$ cat src/rtl/sync_fifo_pkg.sv
// Shared sizing constants and helpers for sync_fifo and its neighbours (signal_gen benches).
package sync_fifo_pkg;

  localparam int unsigned FIFO_DATA_WIDTH = 8;
  localparam int unsigned FIFO_ADDR_WIDTH = 3;

  // DEPTH derivation from the address width.
  function automatic int unsigned fifo_depth(input int unsigned addr_width);
    return 32'd1 << addr_width;
  endfunction

endpackage

$ cat src/rtl/sync_fifo_if.sv
// Handshake/status bundle for sync_fifo. master = producer/consumer side, slave = FIFO.
interface sync_fifo_if
  import sync_fifo_pkg::*;
#(
  parameter int unsigned DATA_WIDTH = FIFO_DATA_WIDTH,
  parameter int unsigned ADDR_WIDTH = FIFO_ADDR_WIDTH
);

  logic                  wr_en;
  logic [DATA_WIDTH-1:0] wr_data;
  logic                  rd_en;
  logic [DATA_WIDTH-1:0] rd_data;
  logic                  rd_valid;
  logic                  full;
  logic                  empty;
  logic [ADDR_WIDTH:0]   count;
  logic                  ovf_err;
  logic                  udf_err;

  modport master (
    output wr_en, wr_data, rd_en,
    input  rd_data, rd_valid, full, empty, count, ovf_err, udf_err
  );

  modport slave (
    input  wr_en, wr_data, rd_en,
    output rd_data, rd_valid, full, empty, count, ovf_err, udf_err
  );

endinterface

$ cat src/rtl/sync_fifo_mem.sv
// DEPTH x DATA_WIDTH storage: one synchronous write port, one synchronous read port
// whose output register is the FIFO read data. Array contents are not reset.
module fifo_mem
  import sync_fifo_pkg::*;
#(
  parameter int unsigned DATA_WIDTH = FIFO_DATA_WIDTH,
  parameter int unsigned ADDR_WIDTH = FIFO_ADDR_WIDTH
) (
  input  logic                  clk,
  input  logic                  rst_n,
  input  logic                  wr_en_i,
  input  logic [ADDR_WIDTH-1:0] wr_addr_i,
  input  logic [DATA_WIDTH-1:0] wr_data_i,
  input  logic                  rd_en_i,
  input  logic [ADDR_WIDTH-1:0] rd_addr_i,
  output logic [DATA_WIDTH-1:0] rd_data_o
);

  localparam int unsigned DEPTH = fifo_depth(ADDR_WIDTH);

  logic [DATA_WIDTH-1:0] mem_q [DEPTH];
  logic [DATA_WIDTH-1:0] rd_data_q;

  // Write port.
  always_ff @(posedge clk) begin
    if (wr_en_i) mem_q[wr_addr_i] <= wr_data_i;
  end

  // Registered read port; holds last word when no read is accepted.
  always_ff @(posedge clk or negedge rst_n) begin
    if (!rst_n)       rd_data_q <= '0;
    else if (rd_en_i) rd_data_q <= mem_q[rd_addr_i];
  end

  assign rd_data_o = rd_data_q;

endmodule

$ cat src/rtl/sync_fifo.sv
// Single-clock FIFO with registered read data and occupancy count.
// Optional sticky overflow/underflow flags: define FIFO_ERR_FLAG_EN.
module sync_fifo
  import sync_fifo_pkg::*;
#(
  parameter int unsigned DATA_WIDTH = FIFO_DATA_WIDTH,
  parameter int unsigned ADDR_WIDTH = FIFO_ADDR_WIDTH
) (
  input  logic        clk,
  input  logic        rst_n,
  sync_fifo_if.slave  bus
);

  localparam int unsigned PTR_W = ADDR_WIDTH + 1;

  logic [PTR_W-1:0] wr_ptr_q, wr_ptr_d;
  logic [PTR_W-1:0] rd_ptr_q, rd_ptr_d;
  logic             rd_valid_q, rd_valid_d;
  logic             full_c, empty_c;
  logic [PTR_W-1:0] count_c;
  logic             wr_acc_c, rd_acc_c;

  // Status straight from the registered pointers; MSB is the wrap bit.
  always_comb begin
    empty_c  = (wr_ptr_q == rd_ptr_q);
    full_c   = (wr_ptr_q[PTR_W-1] != rd_ptr_q[PTR_W-1]) &&
               (wr_ptr_q[ADDR_WIDTH-1:0] == rd_ptr_q[ADDR_WIDTH-1:0]);
    count_c  = wr_ptr_q - rd_ptr_q;
    wr_acc_c = bus.wr_en && !full_c;
    rd_acc_c = bus.rd_en && !empty_c;
  end

  // Pointer advance and read-valid next state.
  always_comb begin
    wr_ptr_d   = wr_ptr_q;
    rd_ptr_d   = rd_ptr_q;
    rd_valid_d = 1'b0;
    if (wr_acc_c) wr_ptr_d = wr_ptr_q + PTR_W'(1);
    if (rd_acc_c) begin
      rd_ptr_d   = rd_ptr_q + PTR_W'(1);
      rd_valid_d = 1'b1;
    end
  end

  // Pointer and read-valid registers.
  always_ff @(posedge clk or negedge rst_n) begin
    if (!rst_n) begin
      wr_ptr_q   <= '0;
      rd_ptr_q   <= '0;
      rd_valid_q <= 1'b0;
    end else begin
      wr_ptr_q   <= wr_ptr_d;
      rd_ptr_q   <= rd_ptr_d;
      rd_valid_q <= rd_valid_d;
    end
  end

  fifo_mem #(
    .DATA_WIDTH (DATA_WIDTH),
    .ADDR_WIDTH (ADDR_WIDTH)
  ) u_mem (
    .clk       (clk),
    .rst_n     (rst_n),
    .wr_en_i   (wr_acc_c),
    .wr_addr_i (wr_ptr_q[ADDR_WIDTH-1:0]),
    .wr_data_i (bus.wr_data),
    .rd_en_i   (rd_acc_c),
    .rd_addr_i (rd_ptr_q[ADDR_WIDTH-1:0]),
    .rd_data_o (bus.rd_data)
  );

`ifdef FIFO_ERR_FLAG_EN
  logic ovf_err_q, ovf_err_d;
  logic udf_err_q, udf_err_d;

  // Sticky error next state: any request against the wrong boundary.
  always_comb begin
    ovf_err_d = ovf_err_q | (bus.wr_en & full_c);
    udf_err_d = udf_err_q | (bus.rd_en & empty_c);
  end

  // Sticky error registers, cleared only by reset.
  always_ff @(posedge clk or negedge rst_n) begin
    if (!rst_n) begin
      ovf_err_q <= 1'b0;
      udf_err_q <= 1'b0;
    end else begin
      ovf_err_q <= ovf_err_d;
      udf_err_q <= udf_err_d;
    end
  end

  assign bus.ovf_err = ovf_err_q;
  assign bus.udf_err = udf_err_q;
`else
  assign bus.ovf_err = 1'b0;
  assign bus.udf_err = 1'b0;
`endif

  assign bus.rd_valid = rd_valid_q;
  assign bus.full     = full_c;
  assign bus.empty    = empty_c;
  assign bus.count    = count_c;

endmodule

$ cat src/flat_wrapper.sv
// flat-port wrapper written by rule: the top's interface ports become plain ports
module sync_fifo_flat import sync_fifo_pkg::*;
#(
  parameter int unsigned DATA_WIDTH = FIFO_DATA_WIDTH,
  parameter int unsigned ADDR_WIDTH = FIFO_ADDR_WIDTH
)
  (clk, rst_n, bus_wr_en, bus_wr_data, bus_rd_en, bus_rd_data, bus_rd_valid, bus_full, bus_empty, bus_count, bus_ovf_err, bus_udf_err);
  sync_fifo_if #(.DATA_WIDTH(DATA_WIDTH), .ADDR_WIDTH(ADDR_WIDTH)) bus_i ();
  input  logic clk;
  input  logic rst_n;
  input wire logic [$bits(bus_i.wr_en)-1:0] bus_wr_en;
  input wire logic [$bits(bus_i.wr_data)-1:0] bus_wr_data;
  input wire logic [$bits(bus_i.rd_en)-1:0] bus_rd_en;
  output wire logic [$bits(bus_i.rd_data)-1:0] bus_rd_data;
  output wire logic [$bits(bus_i.rd_valid)-1:0] bus_rd_valid;
  output wire logic [$bits(bus_i.full)-1:0] bus_full;
  output wire logic [$bits(bus_i.empty)-1:0] bus_empty;
  output wire logic [$bits(bus_i.count)-1:0] bus_count;
  output wire logic [$bits(bus_i.ovf_err)-1:0] bus_ovf_err;
  output wire logic [$bits(bus_i.udf_err)-1:0] bus_udf_err;
  assign bus_i.wr_en = bus_wr_en;
  assign bus_i.wr_data = bus_wr_data;
  assign bus_i.rd_en = bus_rd_en;
  assign bus_rd_data = bus_i.rd_data;
  assign bus_rd_valid = bus_i.rd_valid;
  assign bus_full = bus_i.full;
  assign bus_empty = bus_i.empty;
  assign bus_count = bus_i.count;
  assign bus_ovf_err = bus_i.ovf_err;
  assign bus_udf_err = bus_i.udf_err;
  sync_fifo #(.DATA_WIDTH(DATA_WIDTH), .ADDR_WIDTH(ADDR_WIDTH)) u_core (.clk(clk), .rst_n(rst_n), .bus(bus_i));
endmodule
$ cat config.mk
export PLATFORM = ihp-sg13g2
export DESIGN_NAME = sync_fifo_flat
export DESIGN_NICKNAME = d
export VERILOG_FILES = /design/src/rtl/sync_fifo_pkg.sv /design/src/rtl/sync_fifo_if.sv /design/src/rtl/sync_fifo_mem.sv /design/src/rtl/sync_fifo.sv /design/src/flat_wrapper.sv
export SDC_FILE = /design/constraint.sdc
export NUM_CORES = 1
export LEC_CHECK = 0
export BUFFER_PORTS_ARGS = -buffer_cell sg13g2_buf_2
export CAP_MARGIN = 20
export CORE_MARGIN = 20
export CORE_UTILIZATION = 45
export DETAILED_ROUTE_END_ITERATION = 16
export PLACE_DENSITY = 0.77
export SYNTH_ARGS = -nofsm -noshare
export SYNTH_HDL_FRONTEND = slang
export SYNTH_HIERARCHICAL = 1
export SYNTH_SLANG_ARGS = --single-unit
$ cat constraint.sdc
create_clock -name clk -period 1.5 [get_ports clk]
set_clock_uncertainty 0.05 [all_clocks]
set_input_delay 0.15 -clock clk [delete_from_list [all_inputs] [get_ports clk]]
set_output_delay 0.15 -clock clk [all_outputs]
set_load 0.01 [all_outputs]
==> impl_metrics.tcl, run 1 <==
set metrics [dict create \
    cts_tree "built" \
    ioPinCount 29 \
    synth_compound_area_share_pct 0.6930 \
    setup_violations 0 \
    yosysUniqueCellTypes 28 \
    hold_viol 0 \
    slew_violations 0 \
    syn_area_per_cell_um2 26.68 \
    fin_crit_ps 1393 \
    final_common_cell "mux2_1" \
    layout-drive-gt1-share_pct 18.47 \
    final_nets 416 \
    die_area_mm2 0.02734 \
    cp.required_ps 1300 \
    syn_to_final_growth_pct 19.76 \
    synth_top_area_cell "dfrbpq_1" \
    num-fill-cells 778 \
    drtIter0Drc 50 \
    mostFrequentLayoutCells "102 x mux2_1, 80 x dfrbpq_1, 64 x tiehi, 35 x buf_2, 22 x buf_8" \
    root_buffer "buf_4" \
    dr.pass1.iters 4 \
    std_cell_rows 32 \
    cap_violations 0 \
    die_h_um 165.3 \
    rsz0062_at_grt "false" \
    grt_pass1_wl_um 16950 \
    finalPower_mw 9.367 \
    leakage_nw 472.2 \
    n_antenna_cell 0 \
    start_util_pct 46.83 \
    tightest_slew_ps 340.8 \
    totalWireLength_um 11220 \
    grt_antenna_before_repair 0 \
    gr-total-overflow 0 \
    core_region_area_mm2 0.01510 \
    cts_inserted_buffers 17 \
    startpoint_type "flip-flop" \
    outcome "finished, violations left" \
    synth-seq-cells 81 \
    clk_path_buf_depth 2 \
    htreeDepth 4 \
    num_tap_cells 0 \
    slew_headroom_pct 86.41 \
    dpl_cell_area_mm2 0.007775 \
    setup_ws_ps 107.4 \
    wl_metal2_um 5897 \
    synth-simple-area-share_pct 4.800 \
    drc 0 \
    synth_cells 265 \
    hold_path_class "in2reg" \
    synthDominantCellAreaShare_pct 56.13 \
    clock_latency_ps 330 \
    fanout_violations 1 \
    whs_ps 20.27 \
    track_usage_pct 5.737 \
    gp_congestion 0.4798 \
    peakVddDrop_uv 23520 \
    synth_comb_area_leader "multiplexers" \
    muxShareOfSynthArea_pct 31.06 \
    wl_per_cell_um 26.91 \
    via_count 2306 \
    ys_seq_area_share_pct 56.13 \
    netlist_area_mm2 0.007069 \
    power.density_mw_per_mm2 1106 \
    via_per_inst 5.530 \
    violations "max-fanout violations" \
    dp_slack_ps -10.53 \
    path_max_fanout 5 \
    fp.dieW_um 165.3 \
    cts_sinks 81 \
    clk_pin_slew_ps 30 \
    cp-end-kind "primary output" \
    finalCritPeriodShare_pct 92.84 \
    wl_metal3_um 5228 \
    grt_pass1_vias 2540 \
    wl_metal4_um 96 \
    critPathKind "reg2out" \
    ant_nets 0 \
    synth_area_leaders "dfrbpq_1 56%, mux2_1 26%, mux4_1 4.3%" \
    grt_max_degree 17 \
    fmax_mhz 718.1 \
    final_area_mm2 0.008466 \
    arrival_ps 1190 \
    hpwl_um 8024 \
    ys_warn_count 5 \
    port_buffers 26 \
    synth_xor_xnor_area_share_pct 2.875 \
]
[stage by stage]
step | util, % | std cells | TNS [ps]
final | 56.08 | 417 | 0
after global routing | 56.08 | 417 | 0
after CTS | 55.17 | 407 | 0
after detailed placement | 51.50 | 372 | -10.53
after global placement | 51.50 | 372 | -11.72
after floorplan | - | 329 | 0
[report_power, final]
| group | internal (mW) | switching [mW] |
|---|---|---|
| logic | 1.95 | 1.19 |
| clock network | 0.833 | 0.579 |
| registers | 4.43 | 0.388 |
| total | 7.21 | 2.16 |
[cells by family (layout without fill, tap and decap cells)]
logic type | Yosys count | in the layout
simple gates | 35 | 35
mux | 112 | 112
flops | 81 | 81
other cells | 2 | 66
buf+inv | 16 | 104
xor+xnor | 14 | 14
compound gates | 5 | 5
[worst paths after layout]
path,startpoint,to,slack (ps),cells after the start
worst max-delay path,u_core/rd_ptr_q[0],bus_empty,110,6
worst min-delay path,bus_wr_data[5],u_core/u_mem/mem_q[6][5],20,2
worst max register to register,u_core/rd_ptr_q[0],u_core/u_mem/rd_data_o[0],110,7
worst min register to register,u_core/u_mem/mem_q[7][6],u_core/u_mem/mem_q[7][6],270,1
max in group asynchronous,rst_n,u_core/wr_ptr_q[2],760,3
min in group asynchronous,rst_n,u_core/wr_ptr_q[3],340,2
[critical path, stage by stage (launching register included)]
cell,delay [ps]
dfrbpq_1,220
xnor2_1,120
and3_2,170
buf_1,120
nand2_2,100
inv_1,50
buf_2,80
[state kept, by name (all words and copies together) (netlist names)]
signal                  flops
u_core/u_mem/mem_q         64
u_core/u_mem/rd_data_o      8
u_core/rd_ptr_q             4
u_core/wr_ptr_q             4
u_core/bus.rd_valid         1
[area by class of cell]
class | count | area [um2] | area share (%)
Timing Repair Buffer | 68 | 716.7 | 8.465
Inverter | 4 | 21.77 | 0.2572
Multi-Input combinational cell | 166 | 2805 | 33.13
Clock buffer | 17 | 391.9 | 4.629
Clock inverter | 15 | 81.65 | 0.9644
Tie cell | 66 | 479.0 | 5.658
Sequential cell | 81 | 3970 | 46.89
[layer usage]
layer | vias up | track usage, % | share of wire (%)
Metal2 | 1045 | 13.16 | 53
Metal1 | 1245 | - | -
Metal5 | - | 0 | 0
Metal4 | 0 | 0 | 0.86
Metal3 | 16 | 10.09 | 47
[cells in the mapped netlist]
| cell type | instances |
|---|---|
| and3_2 | 1 |
| nor2_1 | 2 |
| and2_2 | 2 |
| nand2b_1 | 6 |
| a21o_1 | 1 |
| mux2_1 | 102 |
| tielo | 1 |
| buf_2 | 3 |
| or2_1 | 1 |
| a21oi_1 | 1 |
| buf_8 | 2 |
| nand3_1 | 4 |
| xnor2_1 | 10 |
| tiehi | 1 |
| nor2_2 | 5 |
| or3_2 | 1 |
| dfrbpq_1 | 81 |
| nand2_1 | 4 |
| xor2_1 | 4 |
| nand2_2 | 2 |
| buf_16 | 4 |
| nand4_1 | 4 |
| mux2_2 | 2 |
| nor2b_1 | 3 |
| inv_1 | 4 |
| mux4_1 | 8 |
| buf_1 | 3 |
| o21ai_1 | 3 |
[what timing repair did]
action	CTS	global route
endpoints found under the hold margin	7	11
setup buffers	0	8
gates resized for setup	7	9
endpoints found under the setup margin	3	46
hold buffers	3	3
pin swaps	0	5
(Power assumes the default switching activity.)
==> inputs of run 2 (changes only) <==
--- a/config.mk
+++ b/config.mk
@@ -11,2 +11,3 @@
 export CORE_UTILIZATION = 45
+export CTS_BUF_LIST = sg13g2_buf_8
 export DETAILED_ROUTE_END_ITERATION = 16
--- a/constraint.sdc
+++ b/constraint.sdc
@@ -4,2 +4,2 @@
 set_output_delay 0.15 -clock clk [all_outputs]
-set_load 0.01 [all_outputs]
+set_load 0.05 [all_outputs]
==> impl_metrics.tcl, run 2 (synthesis gave the netlist of run 1 again) <==
set metrics [dict create \
    outcome "finished, violations left" \
    violations "max-fanout violations" \
    grt_pass1_wl_um 17050 \
    leakage_nw 482.8 \
    fp.dieW_um 165.3 \
    cts_tree "built" \
    root_buffer "buf_8" \
    setup_violations 0 \
    fanout_violations 1 \
    totalWireLength_um 11080 \
    gp_congestion 0.4793 \
    slew_headroom_pct 85.16 \
    start_util_pct 46.83 \
    tns_ps 0 \
    std_cell_rows 32 \
    die_h_um 165.3 \
    clk_pin_slew_ps 30 \
    hpwl_um 7948 \
    syn_to_final_growth_pct 17.68 \
    dr.pass1.iters 5 \
    startpoint_type "flip-flop" \
    htreeDepth 4 \
    rsz0062_at_grt "false" \
    path_max_fanout 8 \
    wl_per_cell_um 27.36 \
    gr-total-overflow 0 \
    worstRegToRegCells 8 \
    cts_inserted_buffers 17 \
    n_antenna_cell 0 \
    largest_reg_flops 64 \
    dp_slack_ps 14.88 \
    core_region_area_mm2 0.01510 \
    dpl.cell_count 372 \
    arrival_ps 1460 \
    ant_nets 0 \
    grt_pass1_vias 2457 \
    p_int_mw 7.247 \
    ioPinCount 29 \
    peakVddDrop_uv 13490 \
    power_frac_comb_pct 36.5 \
    critPathKind "reg2reg" \
    cp.required_ps 1560 \
    slew_violations 0 \
    track_usage_pct 5.785 \
    hold_viol 0 \
    num_tap_cells 0 \
    tightest_slew_ps 372.0 \
    drtIter0Drc 71 \
    finalCritPeriodShare_pct 93.31 \
    final_common_cell "mux2_1" \
    fin_crit_ps 1400 \
    setup_ws_ps 100.3 \
    clkPwrFrac_pct 14.7 \
    port_buffers 26 \
    power.density_mw_per_mm2 1180 \
    fin_cells 405 \
    via_per_inst 5.674 \
    wl_metal2_um 5890 \
    cts_sinks 81 \
    drc 0 \
    cts_hold_buf 0 \
    cap_violations 0 \
    clock_latency_ps 230 \
    mostFrequentLayoutCells "102 x mux2_1, 81 x dfrbpq_1, 64 x tiehi, 35 x buf_2, 22 x buf_8" \
    critPathLaunch "u_core/rd_ptr_q[1]" \
    finalPower_mw 9.819 \
    via_count 2298 \
    regToRegStartpoint "u_core/rd_ptr_q[1]" \
    wl_metal3_um 5140 \
    die_area_mm2 0.02734 \
    grt_max_degree 17 \
    cp-end-kind "flip-flop" \
    p_sw_share_pct 26.19 \
    hold_path_class "in2async" \
    wl_metal4_um 52 \
    p_sw_mw 2.572 \
    seqPwrFrac_pct 48.8 \
    clk_path_buf_depth 2 \
    regMostFlops "u_core/u_mem/mem_q" \
    layout-drive-gt1-share_pct 18.52 \
    fmax_mhz 714.4 \
    final_nets 404 \
    grt_antenna_before_repair 0 \
]
-- run 2: critical path, stage by stage, from the launching register on --
cell,delay (ps)
dfrbpq_1,190
xnor2_1,130
and3_2,180
nand2_2,80
and2_2,130
nand2_1,90
nand2b_1,100
buf_4,140
mux2_1,180
-- run 2: layer usage --
layer	track usage [%]	share of wire, %	up-vias
Metal5	0	0	-
Metal2	13.65	53	1054
Metal4	0	0.47	0
Metal1	-	-	1224
Metal3	9.883	46	20
-- run 2: through the flow --
step / instance area [um2] / utilization [%] / hold WS, ps
2_1_floorplan: 7533 / - / 197.0
3_3_place_gp: 7773 / 51.49 / 258.1
3_5_place_dp: 7773 / 51.49 / 259.7
4_1_cts: 8270 / 54.78 / 68.24
5_1_grt: 8319 / 55.11 / 46.35
6_report: 8319 / 55.11 / 72.19
-- run 2: worst paths after layout --
path                                              to  slack [ps]
min reg2reg                u_core/u_mem/rd_data_o[1]         270
max                         u_core/u_mem/mem_q[1][3]         100
max in group asynchronous  u_core/u_mem/rd_data_o[4]        1010
min in group clk                  u_core/wr_ptr_q[2]          90
max reg2reg                 u_core/u_mem/mem_q[1][3]         100
min                               u_core/rd_ptr_q[2]          70
-- run 2: final cells by class --
| class | instances | area [um2] |
|---|---|---|
| fill | 772 | 6777 |
| sequential | 81 | 3968 |
| multi-input combinational | 166 | 2801 |
| timing repair buffer | 56 | 566.1 |
| tie | 66 | 479.0 |
| clock buffer | 17 | 401.0 |
| clock inverter | 15 | 81.65 |
| inverter | 4 | 21.77 |
-- run 2: power by group through the flow --
| stage | Clock (mW) | Sequential [mW] | Combinational [mW] |
|---|---|---|---|
| global placement | 0 | 4.80 | 3.40 |
| CTS | 1.46 | 4.80 | 3.52 |
| floorplan | 0 | 4.95 | 2.72 |
| finish | 1.44 | 4.79 | 3.58 |
| global route | 1.55 | 4.88 | 3.84 |
| detailed placement | 0 | 4.83 | 3.46 |
-- run 2: what timing repair did --
action | in CTS | in global routing
resized for setup | 4 | 10
setup buffers | 0 | 1
pin swaps | 0 | 1
endpoints found under the setup margin | 2 | 47
